--- config.mk ---
export PLATFORM = ihp-sg13g2
export DESIGN_NAME = block_input
export DESIGN_NICKNAME = d
export VERILOG_FILES = /design/src/rtl/block_input.sv
export SDC_FILE = /design/constraint.sdc
export NUM_CORES = 1
export LEC_CHECK = 0
export ABC_AREA = 1
export ABC_CLOCK_PERIOD_IN_PS = 2950
export BUFFER_PORTS_ARGS = -buffer_cell sg13g2_buf_2
export CAP_MARGIN = 5
export CORE_UTILIZATION = 61
export DETAILED_ROUTE_END_ITERATION = 16
export HOLD_SLACK_MARGIN = 0.08
export PLACE_DENSITY = 0.86
export RECOVER_POWER = 25
export SLEW_MARGIN = 10
export SYNTH_ARGS = -nofsm -noshare
export SYNTH_HDL_FRONTEND = slang
export SYNTH_SLANG_ARGS = --single-unit
--- constraint.sdc ---
create_clock -name clk -period 2.95 [get_ports clk]
set_input_delay 0.59 -clock clk [delete_from_list [all_inputs] [get_ports clk]]
set_output_delay 0.59 -clock clk [all_outputs]
set_load 0.01 [all_outputs]
--- src/rtl/block_input.sv ---
// rtl/block_input.sv - router input-port buffer: flit FIFO, head decode, route request, packet forwarding
//
// Ports:
//   clk        rising-edge clock
//   rst        asynchronous active-low reset
//   Data_in    flit from the upstream link ([7:6] type, [5:0] payload)
//   val        upstream flit valid
//   ret        ready to accept (upstream flow-control return), = ~full
//   Data_out   FIFO front toward the crossbar, 0 when empty
//   out_val    Data_out valid
//   out_rdy    crossbar accepts Data_out
//   route_req  requesting an output port from the switch allocator
//   dest       destination {x[1:0], y[1:0]} of the current packet
//   grant      allocator grant, sampled while route_req=1
//   full       FIFO holds DEPTH flits
//   err        one-cycle pulse on an orphan flit or a missing tail

module block_input #(
  parameter int DW    = 8,
  parameter int DEPTH = 4,
  parameter int AW    = 2
) (
  input  logic          clk,
  input  logic          rst,
  input  logic [DW-1:0] Data_in,
  input  logic          val,
  output logic          ret,
  output logic [DW-1:0] Data_out,
  output logic          out_val,
  input  logic          out_rdy,
  output logic          route_req,
  output logic [3:0]    dest,
  input  logic          grant,
  output logic          full,
  output logic          err
);

  localparam logic [1:0] T_HEAD = 2'b11;
  localparam logic [1:0] T_TAIL = 2'b01;
  localparam logic [1:0] T_IDLE = 2'b00;

  typedef enum logic [1:0] {
    S_IDLE = 2'd0,
    S_REQ  = 2'd1,
    S_HEAD = 2'd2,
    S_BODY = 2'd3
  } state_t;

  state_t state, state_nxt;

  logic [DW-1:0] mem [DEPTH];
  logic [AW-1:0] wr_ptr, rd_ptr;
  logic [AW:0]   count;
  logic          empty;
  logic [DW-1:0] front;
  logic [1:0]    front_type;
  logic          push, pop;
  logic          err_set;
  logic          dest_load;

  assign empty      = (count == '0);
  assign full       = (count == (AW+1)'(DEPTH));
  // No lookahead: a pop in the same cycle does not reopen the link.
  assign ret        = ~full;
  assign front      = mem[rd_ptr];
  assign front_type = front[DW-1:DW-2];
  assign Data_out   = empty ? '0 : front;
  // Idle flits are link filler and are never stored.
  assign push       = val & ret & (Data_in[DW-1:DW-2] != T_IDLE);

  // Storage has no reset; Data_out masks stale entries via the count.
  always_ff @(posedge clk) begin
    if (push) mem[wr_ptr] <= Data_in;
  end

  always_ff @(posedge clk or negedge rst) begin
    if (!rst) begin
      wr_ptr <= '0;
      rd_ptr <= '0;
      count  <= '0;
    end else begin
      if (push) wr_ptr <= wr_ptr + 1'b1;
      if (pop)  rd_ptr <= rd_ptr + 1'b1;
      case ({push, pop})
        2'b10:   count <= count + 1'b1;
        2'b01:   count <= count - 1'b1;
        default: count <= count;
      endcase
    end
  end

  always_ff @(posedge clk or negedge rst) begin
    if (!rst) begin
      state <= S_IDLE;
      dest  <= '0;
      err   <= 1'b0;
    end else begin
      state <= state_nxt;
      err   <= err_set;
      if (dest_load) dest <= front[3:0];
    end
  end

  always_comb begin
    state_nxt = state;
    route_req = 1'b0;
    out_val   = 1'b0;
    pop       = 1'b0;
    err_set   = 1'b0;
    dest_load = 1'b0;
    case (state)
      S_IDLE: begin
        if (!empty) begin
          if (front_type == T_HEAD) begin
            dest_load = 1'b1;
            state_nxt = S_REQ;
          end else begin
            // Orphan body/tail with no head in front of it: discard.
            pop     = 1'b1;
            err_set = 1'b1;
          end
        end
      end
      S_REQ: begin
        route_req = 1'b1;
        if (grant) state_nxt = S_HEAD;
      end
      S_HEAD: begin
        route_req = 1'b1;
        out_val   = 1'b1;
        if (out_rdy) begin
          pop       = 1'b1;
          state_nxt = S_BODY;
        end
      end
      S_BODY: begin
        route_req = 1'b1;
        if (!empty && front_type == T_HEAD) begin
          // Missing tail: leave the new head queued for a fresh request.
          err_set   = 1'b1;
          state_nxt = S_IDLE;
        end else begin
          out_val = ~empty;
          if (out_val && out_rdy) begin
            pop = 1'b1;
            if (front_type == T_TAIL) state_nxt = S_IDLE;
          end
        end
      end
      default: state_nxt = S_IDLE;
    endcase
  end

endmodule

==> impl_table.tex, run 1 <==
\begin{tabular}{lr}
\hline
Metric & Value \\
\hline
\multicolumn{2}{l}{\textbf{Status}} \\
Run status & complete, no violations \\
\multicolumn{2}{l}{\textbf{Clock tree}} \\
Count of hold buffers inserted by post-cts repair & 0 \\
Maximum clock insertion buffer count & 2 \\
Clock tree from TritonCTS & done \\
Post-CTS setup buffer count & 0 \\
Root cell of the clock tree & sg13g2\_buf\_4 \\
Count of cells resized by post-cts repair & 0 \\
Clock slew at the register clock pins of the worst setup and hold paths & 50 ps \\
Num CTS Buffers & 9 \\
Insertion delay of the later-clocked pin in the worst-skew pair & 220 ps \\
H-tree depth reported by CTS & 3 \\
Number of clock sinks & 46 \\
\multicolumn{2}{l}{\textbf{Final layout}} \\
Multi-input logic area & 0.00162 sq mm \\
Commonest non-fill, non-tap cell in the layout & sg13g2\_nand2\_1 \\
Sequential cell area in the final layout & 0.00225 sq mm \\
Most frequent cells in the layout & sg13g2\_nand2\_1, sg13g2\_dfrbpq\_1, sg13g2\_o21ai\_1, sg13g2\_tiehi, sg13g2\_buf\_2 \\
Number of inserted filler cells in the final layout & 313 \\
Ant diodes & 0 \\
Share of post-route cells with drive strength above 1 & 16.7\% \\
Area growth from synthesis to layout & 14.1\% \\
Design area & 0.00479 sq mm \\
Net total in the final layout & 349 \\
\multicolumn{2}{l}{\textbf{Timing}} \\
Worst slack on hold paths & 287 ps \\
Number of pins with negative max-slew slack in the final report & 0 \\
Final Worst Setup Slack & 940 ps \\
Max-fanout violation count & 0 \\
Max Clock Skew & 3.57 ps \\
Post-route minimum period & 2010 ps \\
Slew of the pin with the lowest slew margin & 254 ps \\
Total count of hold-check failures in the final report & 0 \\
Setup-failing EPs final & 0 \\
Tightest slew margin relative to the limit & 89.9\% \\
Achievable clock frequency & 0.497 GHz \\
Part of the cycle the worst path needs & 68.1\% \\
Post-Route Setup TNS & 0 ps \\
Setup repair after global routing missed its margin & false \\
\multicolumn{2}{l}{\textbf{Global routing}} \\
Via count of the first global-routing pass & 1916 \\
First-pass GRT wire length & 11400 um \\
GRT Resource Usage Total & 7.37\% \\
GRT overflow & 0 \\
Pin count of the biggest net entering global routing & 9 \\
Initial antenna violation count & 0 \\
\multicolumn{2}{l}{\textbf{Route}} \\
Starting DRT DRC Count & 98 \\
Post-DR vias/cell & 5.58 \\
Antenna Violating Nets Remaining & 0 \\
Uppermost layer routed & Metal4 \\
Vias after detailed routing & 1876 \\
DRC errors left & 0 \\
Metal2 routed wirelength after detailed routing & 3870 um \\
Total Metal3 wirelength after detailed routing & 2860 um \\
Number of detailed-routing iterations run before antenna repair & 4 \\
Routed wire length & 6990 um \\
Routed length per instance & 20.8 um \\
Metal4 WL & 257 um \\
\multicolumn{2}{l}{\textbf{Power}} \\
Worst-case vdd ir drop & 6280 uV \\
Leakage power & 0.135 uW \\
Total power divided by cell area & 524 mW/mm\^{}2 \\
Sum of internal, switching and leakage power & 2510 uW \\
\multicolumn{2}{l}{\textbf{Place}} \\
Post-Place Worst Slack & 1150 ps \\
Placed inst area & 0.00466 sq mm \\
Port-buffer cells & 29 \\
Routability-driven placement congestion ratio & 0.452 \\
HPWL after detailed placement & 5560 um \\
\multicolumn{2}{l}{\textbf{Critical path}} \\
Type of destination of the critical path & output port \\
Worst endpoint data arrival time & 1420 ps \\
Class of the most critical setup path & register to output port \\
Crit path max fanout & 8 \\
Worst reg-to-reg setup slack & 1430 ps \\
Critical path startpoint category & register \\
Data required, critical path & 2360 ps \\
\multicolumn{2}{l}{\textbf{Synthesis}} \\
Synthesized instance count & 260 \\
Area of the mapped netlist & 0.00420 sq mm \\
Synth Register Bits & 46 \\
Count of synthesis-stage warnings from yosys & 1 \\
Sequential cell area fraction in the yosys report & 53.7\% \\
Synthesized area divided by synthesized cell count & 16.1 sq um \\
Count of unique library cells instantiated by Yosys & 22 \\
Dominant synthesized flop cell & sg13g2\_dfrbpq\_1 \\
\multicolumn{2}{l}{\textbf{Floorplanning}} \\
Placeable Area & 0.00655 sq mm \\
Well-Tap Cells & 0 \\
Top-level I/O count & 30 \\
Die area & 0.0139 sq mm \\
Starting density of the core & 64.0\% \\
Floorplan row count & 21 \\
Vertical die dimension & 118 um \\
Die Span X & 118 um \\
\multicolumn{2}{l}{\textbf{Min path}} \\
Type of the worst min-delay path & register to register \\
\multicolumn{2}{l}{\textbf{Flow run}} \\
Max cap viols & 0 \\
\hline
\end{tabular}
[routing by layer]
| metal | vias to the layer above | GRT usage [%] |
|---|---|---|
| Metal3 | 43 | 10.4 |
| Metal4 | 0 | 0 |
| Metal2 | 836 | 20.3 |
| Metal5 | - | 0 |
| Metal1 | 997 | - |
[area by class of cell]
| type | instances | area share [%] |
|---|---|---|
| clock inverter | 2 | 0.227 |
| sequential | 46 | 47.1 |
| multi-input combinational | 179 | 33.9 |
| tie | 32 | 4.85 |
| timing repair buffer | 44 | 7.62 |
| inverter | 24 | 3.60 |
| clock buffer | 9 | 2.73 |
[power breakdown]
part	total (uW)	internal [uW]	switching, uW
sequential	1380	1240	138
combinational	881	376	506
clock	246	114	132
[stage by stage]
| step | std cells | util [%] |
|---|---|---|
| 6_report | 336 | 73.0 |
| 5_1_grt | 336 | 73.0 |
| 4_1_cts | 336 | 73.3 |
| 3_5_place_dp | 325 | 71.1 |
| 3_3_place_gp | 325 | 71.1 |
| 2_1_floorplan | 291 | - |
[critical path, stage by stage (launching register included)]
cell             delay, ps
sg13g2_dfrbpq_1        310
sg13g2_buf_1           200
sg13g2_buf_1           190
sg13g2_a21o_1          150
sg13g2_a21oi_1          40
sg13g2_a21o_1          140
sg13g2_nor2_1           70
sg13g2_buf_2           100
[cells by family after synthesis]
| group | share of synthesized area [%] |
|---|---|
| AND/OR/NAND/NOR | 21.5 |
| XOR/XNOR | 2.77 |
| AO/OA/AOI/OAI | 14.5 |
| other | 0.173 |
| flip-flops | 53.7 |
| buffers and inverters | 7.31 |
[path summary, 6_finish.rpt]
check | from | endpoint | depth (start not counted)
setup / recovery | rd_ptr[0] | Data_out[1] | 7
max in group asynchronous | rst | count[1] | 2
min in group asynchronous | rst | dest[3] | 1
setup reg to reg | rd_ptr[0] | count[0] | 13
hold reg to reg | wr_ptr[0] | wr_ptr[0] | 1
hold / removal | wr_ptr[0] | wr_ptr[0] | 1
[Yosys cell counts (2+ instances only)]
library cell | instances | share of area, %
sg13g2_nor2_1 | 9 | 1.6
sg13g2_a21oi_1 | 15 | 3.2
sg13g2_o21ai_1 | 41 | 8.9
sg13g2_buf_1 | 4 | 0.69
sg13g2_nand2b_1 | 6 | 1.3
sg13g2_nand2_2 | 12 | 3.1
sg13g2_nor3_1 | 2 | 0.43
sg13g2_dfrbpq_1 | 46 | 54
sg13g2_inv_1 | 22 | 2.9
sg13g2_nand2_1 | 58 | 10
sg13g2_a21o_1 | 8 | 2.4
sg13g2_xnor2_1 | 8 | 2.8
sg13g2_nand3_1 | 7 | 1.5
sg13g2_nor2_2 | 5 | 1.3
sg13g2_nand4_1 | 3 | 0.78
sg13g2_buf_2 | 4 | 0.86
sg13g2_nor2b_2 | 5 | 1.5
[flip-flops by register name (all words and copies together) (netlist names)]
signal	cells
state	2
count	3
mem	32
wr_ptr	2
err	1
dest	4
rd_ptr	2
No activity file was read; power rests on OpenSTA's default activity.
==> run 2, diff against run 1 <==
- ABC_AREA: 1 -> 0
- ABC_CLOCK_PERIOD_IN_PS: 2950 -> 1850
- CORE_UTILIZATION: 61 -> 57
- PLACE_DENSITY: 0.86 -> 0.81
- clock period: 2.95 -> 1.85 ns (I/O delays scaled with it)
==> run 2 against run 1 <==
Compared with the run above:
- wire length fell by 11%
- clock-buffer cell count is the same
- die area hardly changed
- sequential share of layout area rose by 3.1 points
- synthesized cell count decreased by 40%
- combinational power grew 52%
- critical path depth decreased by 3
==> impl_table.tex, run 2 <==
\begin{tabular}{lr}
\hline
Metric & Value \\
\hline
\multicolumn{2}{l}{\textbf{Timing}} \\
Max Clock Skew & 3.45 ps \\
Post-route minimum period & 1610 ps \\
Number of pins with negative max-slew slack in the final report & 0 \\
Achievable clock frequency & 0.623 GHz \\
Final Worst Setup Slack & 245 ps \\
Post-Route Setup TNS & 0 ps \\
Total count of hold-check failures in the final report & 0 \\
Tightest slew margin relative to the limit & 78.2\% \\
Setup-failing EPs final & 0 \\
Setup repair after global routing missed its margin & false \\
Part of the cycle the worst path needs & 86.8\% \\
Slew of the pin with the lowest slew margin & 546 ps \\
Worst slack on hold paths & 309 ps \\
Max-fanout violation count & 0 \\
\multicolumn{2}{l}{\textbf{Final layout}} \\
Share of post-route cells with drive strength above 1 & 17.7\% \\
Register with the most flip-flops & mem \\
Number of inserted filler cells in the final layout & 289 \\
Net total in the final layout & 239 \\
Ant diodes & 0 \\
Largest register FFs & 32 \\
Most frequent cells in the layout & sg13g2\_dfrbpq\_1, sg13g2\_mux2\_1, sg13g2\_tiehi, sg13g2\_buf\_2 \\
Area growth from synthesis to layout & 14.5\% \\
Commonest non-fill, non-tap cell in the layout & sg13g2\_dfrbpq\_1 \\
Registers with the most flip-flops & mem (32), dest (4), count (3) \\
\multicolumn{2}{l}{\textbf{Clock tree}} \\
Count of cells resized by post-cts repair & 0 \\
Post-CTS setup buffer count & 0 \\
Insertion delay of the later-clocked pin in the worst-skew pair & 230 ps \\
H-tree depth reported by CTS & 3 \\
Clock slew at the register clock pins of the worst setup and hold paths & 50 ps \\
Clock tree from TritonCTS & done \\
Root cell of the clock tree & sg13g2\_buf\_4 \\
Number of clock sinks & 46 \\
Count of hold buffers inserted by post-cts repair & 0 \\
Num CTS Buffers & 9 \\
Maximum clock insertion buffer count & 2 \\
\multicolumn{2}{l}{\textbf{Power}} \\
P\_sw & 1000 uW \\
Worst-case vdd ir drop & 4950 uV \\
Power share of the clock group & 9.8\% \\
Switching part of the total & 25.0\% \\
Combinational power share & 33.5\% \\
Register share of total power & 56.7\% \\
Leakage power & 0.158 uW \\
Internal Power & 3000 uW \\
Total power divided by cell area & 891 mW/mm\^{}2 \\
\multicolumn{2}{l}{\textbf{Route}} \\
DRC errors left & 0 \\
Starting DRT DRC Count & 65 \\
Routed length per instance & 27.7 um \\
Post-DR vias/cell & 6.00 \\
Number of detailed-routing iterations run before antenna repair & 4 \\
Vias after detailed routing & 1355 \\
Antenna Violating Nets Remaining & 0 \\
Routed wire length & 6250 um \\
\multicolumn{2}{l}{\textbf{Min path}} \\
Type of the worst min-delay path & register to register \\
\multicolumn{2}{l}{\textbf{Critical path}} \\
Delay of the slowest critical-path stage & 400 ps \\
Critical path startpoint category & register \\
Series of cell instances along the critical path & nor3\_1, buf\_1, nor2b\_1, buf\_2 \\
Data required, critical path & 1480 ps \\
Worst endpoint data arrival time & 1240 ps \\
Class of the most critical setup path & register to output port \\
Worst Path Buf+Inv & 2 \\
Family with the most delay on the worst path & simple AND/OR/NAND/NOR gates \\
Critical-path cell with the highest stage delay & sg13g2\_nor3\_1 \\
Crit path max fanout & 7 \\
Type of destination of the critical path & output port \\
\multicolumn{2}{l}{\textbf{Global routing}} \\
Pin count of the biggest net entering global routing & 9 \\
GRT Resource Usage Total & 6.53\% \\
First-pass GRT wire length & 9910 um \\
Via count of the first global-routing pass & 1481 \\
Initial antenna violation count & 0 \\
GRT overflow & 0 \\
\multicolumn{2}{l}{\textbf{Synthesis}} \\
Dominant synthesized flop cell & sg13g2\_dfrbpq\_1 \\
Count of synthesis-stage warnings from yosys & 1 \\
Area of the mapped netlist & 0.00392 sq mm \\
Synthesized area divided by synthesized cell count & 25.0 sq um \\
Count leader, synth & sg13g2\_dfrbpq\_1 \\
Synth Register Bits & 46 \\
Sequential cell area fraction in the yosys report & 57.4\% \\
Proportion of netlist area held by the largest area contributor & 57.4\% \\
Synthesized instance count & 157 \\
Leading area contributor after synthesis & sg13g2\_dfrbpq\_1 \\
Most used standard cells in the synthesized netlist & sg13g2\_dfrbpq\_1, sg13g2\_mux2\_1, sg13g2\_mux4\_1 \\
Largest cells by area after synthesis & sg13g2\_dfrbpq\_1, sg13g2\_mux2\_1, sg13g2\_mux4\_1 \\
Count of unique library cells instantiated by Yosys & 28 \\
\multicolumn{2}{l}{\textbf{Place}} \\
Port-buffer cells & 29 \\
Post-Place Worst Slack & 270 ps \\
HPWL after detailed placement & 4830 um \\
Routability-driven placement congestion ratio & 0.469 \\
\multicolumn{2}{l}{\textbf{Floorplanning}} \\
Well-Tap Cells & 0 \\
Starting density of the core & 59.9\% \\
Die area & 0.0139 sq mm \\
Placeable Area & 0.00655 sq mm \\
Vertical die dimension & 118 um \\
Floorplan row count & 21 \\
Die Span X & 118 um \\
Top-level I/O count & 30 \\
\multicolumn{2}{l}{\textbf{Flow run}} \\
Max cap viols & 0 \\
\multicolumn{2}{l}{\textbf{Status}} \\
Run status & complete, no violations \\
\hline
\end{tabular}
run 2: kinds of logic (layout without fill, tap and decap cells):
logic type	count (synthesis)	count (layout)	share of synthesized area, %
and+or+nand+nor	33	33	7.81
AOI/OAI and AO/OA	11	11	2.91
xor gates and xnor gates	8	8	2.96
other	1	32	0.185
muxes	47	47	25.8
buffers and inverters	11	49	2.87
DFF	46	46	57.4
run 2: path summary, 6_finish.rpt:
path | endpoint | cells past startpoint | slack (ps) | from
worst max-delay path | Data_out[2] | 4 | 240 | count[2]
worst min-delay path | count[1] | 1 | 310 | count[1]
worst max register to register | count[2] | 5 | 360 | rd_ptr[0]
worst min register to register | count[1] | 1 | 310 | count[1]
max in group asynchronous | err | 2 | 1100 | rst
min in group asynchronous | count[1] | 1 | 490 | rst
run 2: per-layer routing:
layer	wire length, um	track usage [%]	up-vias	share of wire [%]
Metal5	0	0	-	0
Metal4	121	0	0	1.9
Metal3	2690	9.64	21	43
Metal2	3440	17.5	624	55
Metal1	-	-	710	-
run 2: worst reg2reg max path: stages, from the launching register on:
cell and delay (ps):
sg13g2_dfrbpq_2 290, sg13g2_mux4_1 350, sg13g2_a221oi_1 340, sg13g2_o21ai_1 140
sg13g2_o21ai_1 130, sg13g2_xor2_1 120
run 2: through the flow:
| stage | util, % | instances | total power (uW) | cell area, sq um |
|---|---|---|---|---|
| 2_1_floorplan | - | 188 | 3230 | 4150 |
| 3_3_place_gp | 66.5 | 215 | 3570 | 4360 |
| 3_5_place_dp | 66.5 | 215 | 3630 | 4360 |
| 4_1_cts | 68.7 | 226 | 4030 | 4500 |
| 5_1_grt | 68.6 | 226 | 4210 | 4490 |
| 6_report | 68.6 | 226 | 4000 | 4490 |
run 2: layout make-up:
class / instances / area [sq um] / share of cell area [%]
tie cells: 32 / 232 / 5.17
clock buffers: 9 / 131 / 2.91
inverters: 4 / 21.8 / 0.484
multi-input cells: 99 / 1550 / 34.5
flip-flops and latches: 46 / 2260 / 50.2
repair buffers: 34 / 292 / 6.50
clock inverters: 2 / 10.9 / 0.242
run 2: power groups by stage:
stage | clock (uW) | sequential, uW | combinational [uW]
3_5_place_dp | 0 | 2290 | 1350
4_1_cts | 397 | 2270 | 1360
5_1_grt | 432 | 2310 | 1470
2_1_floorplan | 0 | 2180 | 1040
3_3_place_gp | 0 | 2260 | 1300
6_report | 394 | 2270 | 1340
==> run 3, diff against run 2 <==
- ABC_CLOCK_PERIOD_IN_PS: 1850 -> 1950
- CORE_UTILIZATION: 57 -> 61
- PLACE_DENSITY: 0.81 -> 0.86
- clock period: 1.85 -> 1.95 ns (I/O delays scaled with it)
==> run 3 against run 2 <==
Compared with the run above:
- register-to-register slack better by 140 ps
- worst setup slack worse by 1.7 ps
- global-route usage is 0.31 points higher
- total power is 5.4% lower
- worst hold slack better by 7.3 ps
- sequential cell count stayed put
- first-iteration DRC count is 55% higher
- cell count is 0.88% higher
- largest cell class unchanged
==> impl_table.tex, run 3 (same netlist as run 2, synthesis figures left out) <==
\begin{tabular}{lr}
\hline
Metric & Value \\
\hline
\multicolumn{2}{l}{\textbf{Critical path}} \\
Critical path startpoint category & register \\
Class of the most critical setup path & register to output port \\
Type of destination of the critical path & output port \\
Crit Reg-Reg Endpoint & count[1] \\
Destination of the critical timing path & Data\_out[0] \\
Crit path max fanout & 6 \\
R2R depth & 5 \\
Critical Path Start & rd\_ptr[0] \\
Data required, critical path & 1560 ps \\
Source of the worst register-to-register timing path & rd\_ptr[0] \\
Worst reg-to-reg setup slack & 500 ps \\
Worst endpoint data arrival time & 1320 ps \\
\multicolumn{2}{l}{\textbf{Place}} \\
Port-buffer cells & 29 \\
Routability-driven placement congestion ratio & 0.498 \\
HPWL after detailed placement & 4780 um \\
Post-Place Worst Slack & 473 ps \\
\multicolumn{2}{l}{\textbf{Floorplanning}} \\
Die area & 0.0133 sq mm \\
Top-level I/O count & 30 \\
Vertical die dimension & 115 um \\
Well-Tap Cells & 0 \\
Floorplan row count & 20 \\
Die Span X & 115 um \\
Placeable Area & 0.00602 sq mm \\
Starting density of the core & 65.2\% \\
\multicolumn{2}{l}{\textbf{Timing}} \\
Slew of the pin with the lowest slew margin & 399 ps \\
Post-Route Setup TNS & 0 ps \\
Max-fanout violation count & 0 \\
Max Clock Skew & 4.56 ps \\
Achievable clock frequency & 0.586 GHz \\
Setup-failing EPs final & 0 \\
Part of the cycle the worst path needs & 87.5\% \\
Post-route minimum period & 1710 ps \\
Tightest slew margin relative to the limit & 84.1\% \\
Setup repair after global routing missed its margin & false \\
Total count of hold-check failures in the final report & 0 \\
Final Worst Setup Slack & 243 ps \\
Number of pins with negative max-slew slack in the final report & 0 \\
\multicolumn{2}{l}{\textbf{Route}} \\
Routed wire length & 6190 um \\
Vias after detailed routing & 1357 \\
Starting DRT DRC Count & 101 \\
Post-DR vias/cell & 5.95 \\
Routed length per instance & 27.2 um \\
DRC errors left & 0 \\
Antenna Violating Nets Remaining & 0 \\
Number of detailed-routing iterations run before antenna repair & 4 \\
\multicolumn{2}{l}{\textbf{Clock tree}} \\
Insertion delay of the later-clocked pin in the worst-skew pair & 230 ps \\
Clock tree from TritonCTS & done \\
Post-CTS setup buffer count & 0 \\
Count of hold buffers inserted by post-cts repair & 0 \\
Num CTS Buffers & 9 \\
Clock slew at the register clock pins of the worst setup and hold paths & 40 ps \\
H-tree depth reported by CTS & 3 \\
Maximum clock insertion buffer count & 2 \\
Number of clock sinks & 46 \\
Root cell of the clock tree & sg13g2\_buf\_4 \\
Count of cells resized by post-cts repair & 0 \\
\multicolumn{2}{l}{\textbf{Min path}} \\
Start point of the worst min-delay path & count[1] \\
Type of the worst min-delay path & register to register \\
\multicolumn{2}{l}{\textbf{Global routing}} \\
GRT overflow & 0 \\
First-pass GRT wire length & 10100 um \\
Pin count of the biggest net entering global routing & 9 \\
Initial antenna violation count & 0 \\
Via count of the first global-routing pass & 1486 \\
GRT Resource Usage Total & 6.85\% \\
\multicolumn{2}{l}{\textbf{Final layout}} \\
Sequential cell area in the final layout & 0.00225 sq mm \\
Share of post-route cells with drive strength above 1 & 16.7\% \\
Multi-input logic area & 0.00155 sq mm \\
Net total in the final layout & 241 \\
Largest register FFs & 32 \\
Registers with the most flip-flops & mem (32), dest (4), count (3) \\
Area growth from synthesis to layout & 14.8\% \\
Commonest non-fill, non-tap cell in the layout & sg13g2\_dfrbpq\_1 \\
Register with the most flip-flops & mem \\
Most frequent cells in the layout & sg13g2\_dfrbpq\_1, sg13g2\_mux2\_1, sg13g2\_tiehi, sg13g2\_buf\_2, sg13g2\_buf\_1 \\
Number of inserted filler cells in the final layout & 240 \\
Ant diodes & 0 \\
\multicolumn{2}{l}{\textbf{Status}} \\
Run status & complete, no violations \\
\multicolumn{2}{l}{\textbf{Power}} \\
Total power divided by cell area & 841 mW/mm\^{}2 \\
Worst-case vdd ir drop & 8420 uV \\
Leakage power & 0.126 uW \\
\multicolumn{2}{l}{\textbf{Flow run}} \\
Max cap viols & 0 \\
\hline
\end{tabular}
==> run 3: cell count changes in the layout (fill, tap and decap cells not counted) <==
cell / delta
sg13g2_buf_2: -1
sg13g2_dfrbpq_1: +1
sg13g2_dfrbpq_2: -1
sg13g2_buf_1: +3
==> run 3: how the worst min path moves through the flow <==
stage / endpoint / cells after the start
3_3_place_gp: count[1] / 1
6_report: count[1] / 1
4_1_cts: count[1] / 1
3_5_place_dp: count[1] / 1
5_1_grt: count[1] / 1
2_1_floorplan: count[1] / 1
==> run 3: routing by layer <==
metal,wire length (um),GRT usage [%],vias up
Metal1,-,-,717
Metal2,3370,17.3,612
Metal3,2700,10.8,28
Metal4,124,0.176,0
Metal5,0,0,-
==> run 3: cell type report <==
type | instances | area share [%]
Clock buffer | 9 | 2.90
Clock inverter | 2 | 0.242
Inverter | 4 | 0.483
Multi-Input combinational cell | 99 | 34.4
Sequential cell | 46 | 50.0
Tie cell | 32 | 5.16
Timing Repair Buffer | 36 | 6.77
==> run 3: through the flow <==
stage          instance area (sq um)  power, uW  util (%)  hold slack [ps]  std cells
2_1_floorplan                   4150       3060         -              280        188
3_3_place_gp                    4370       3370      72.6              296        217
3_5_place_dp                    4370       3450      72.6              308        217
4_1_cts                         4510       3820      74.9              320        228
5_1_grt                         4510       3990      74.8              328        228
6_report                        4510       3790      74.8              316        228
==> run 3: worst max-delay path, cell delays in order, from the launching register on <==
cell,delay [ps]
sg13g2_dfrbpq_1,310
sg13g2_buf_1,290
sg13g2_mux4_1,320
sg13g2_nor2b_1,90
sg13g2_buf_2,90
==> run 3: power breakdown <==
| part | switching [uW] | total [uW] | internal [uW] |
|---|---|---|---|
| combinational | 514 | 1270 | 756 |
| clock | 198 | 370 | 173 |
| sequential | 231 | 2150 | 1920 |
| total | 943 | 3790 | 2850 |
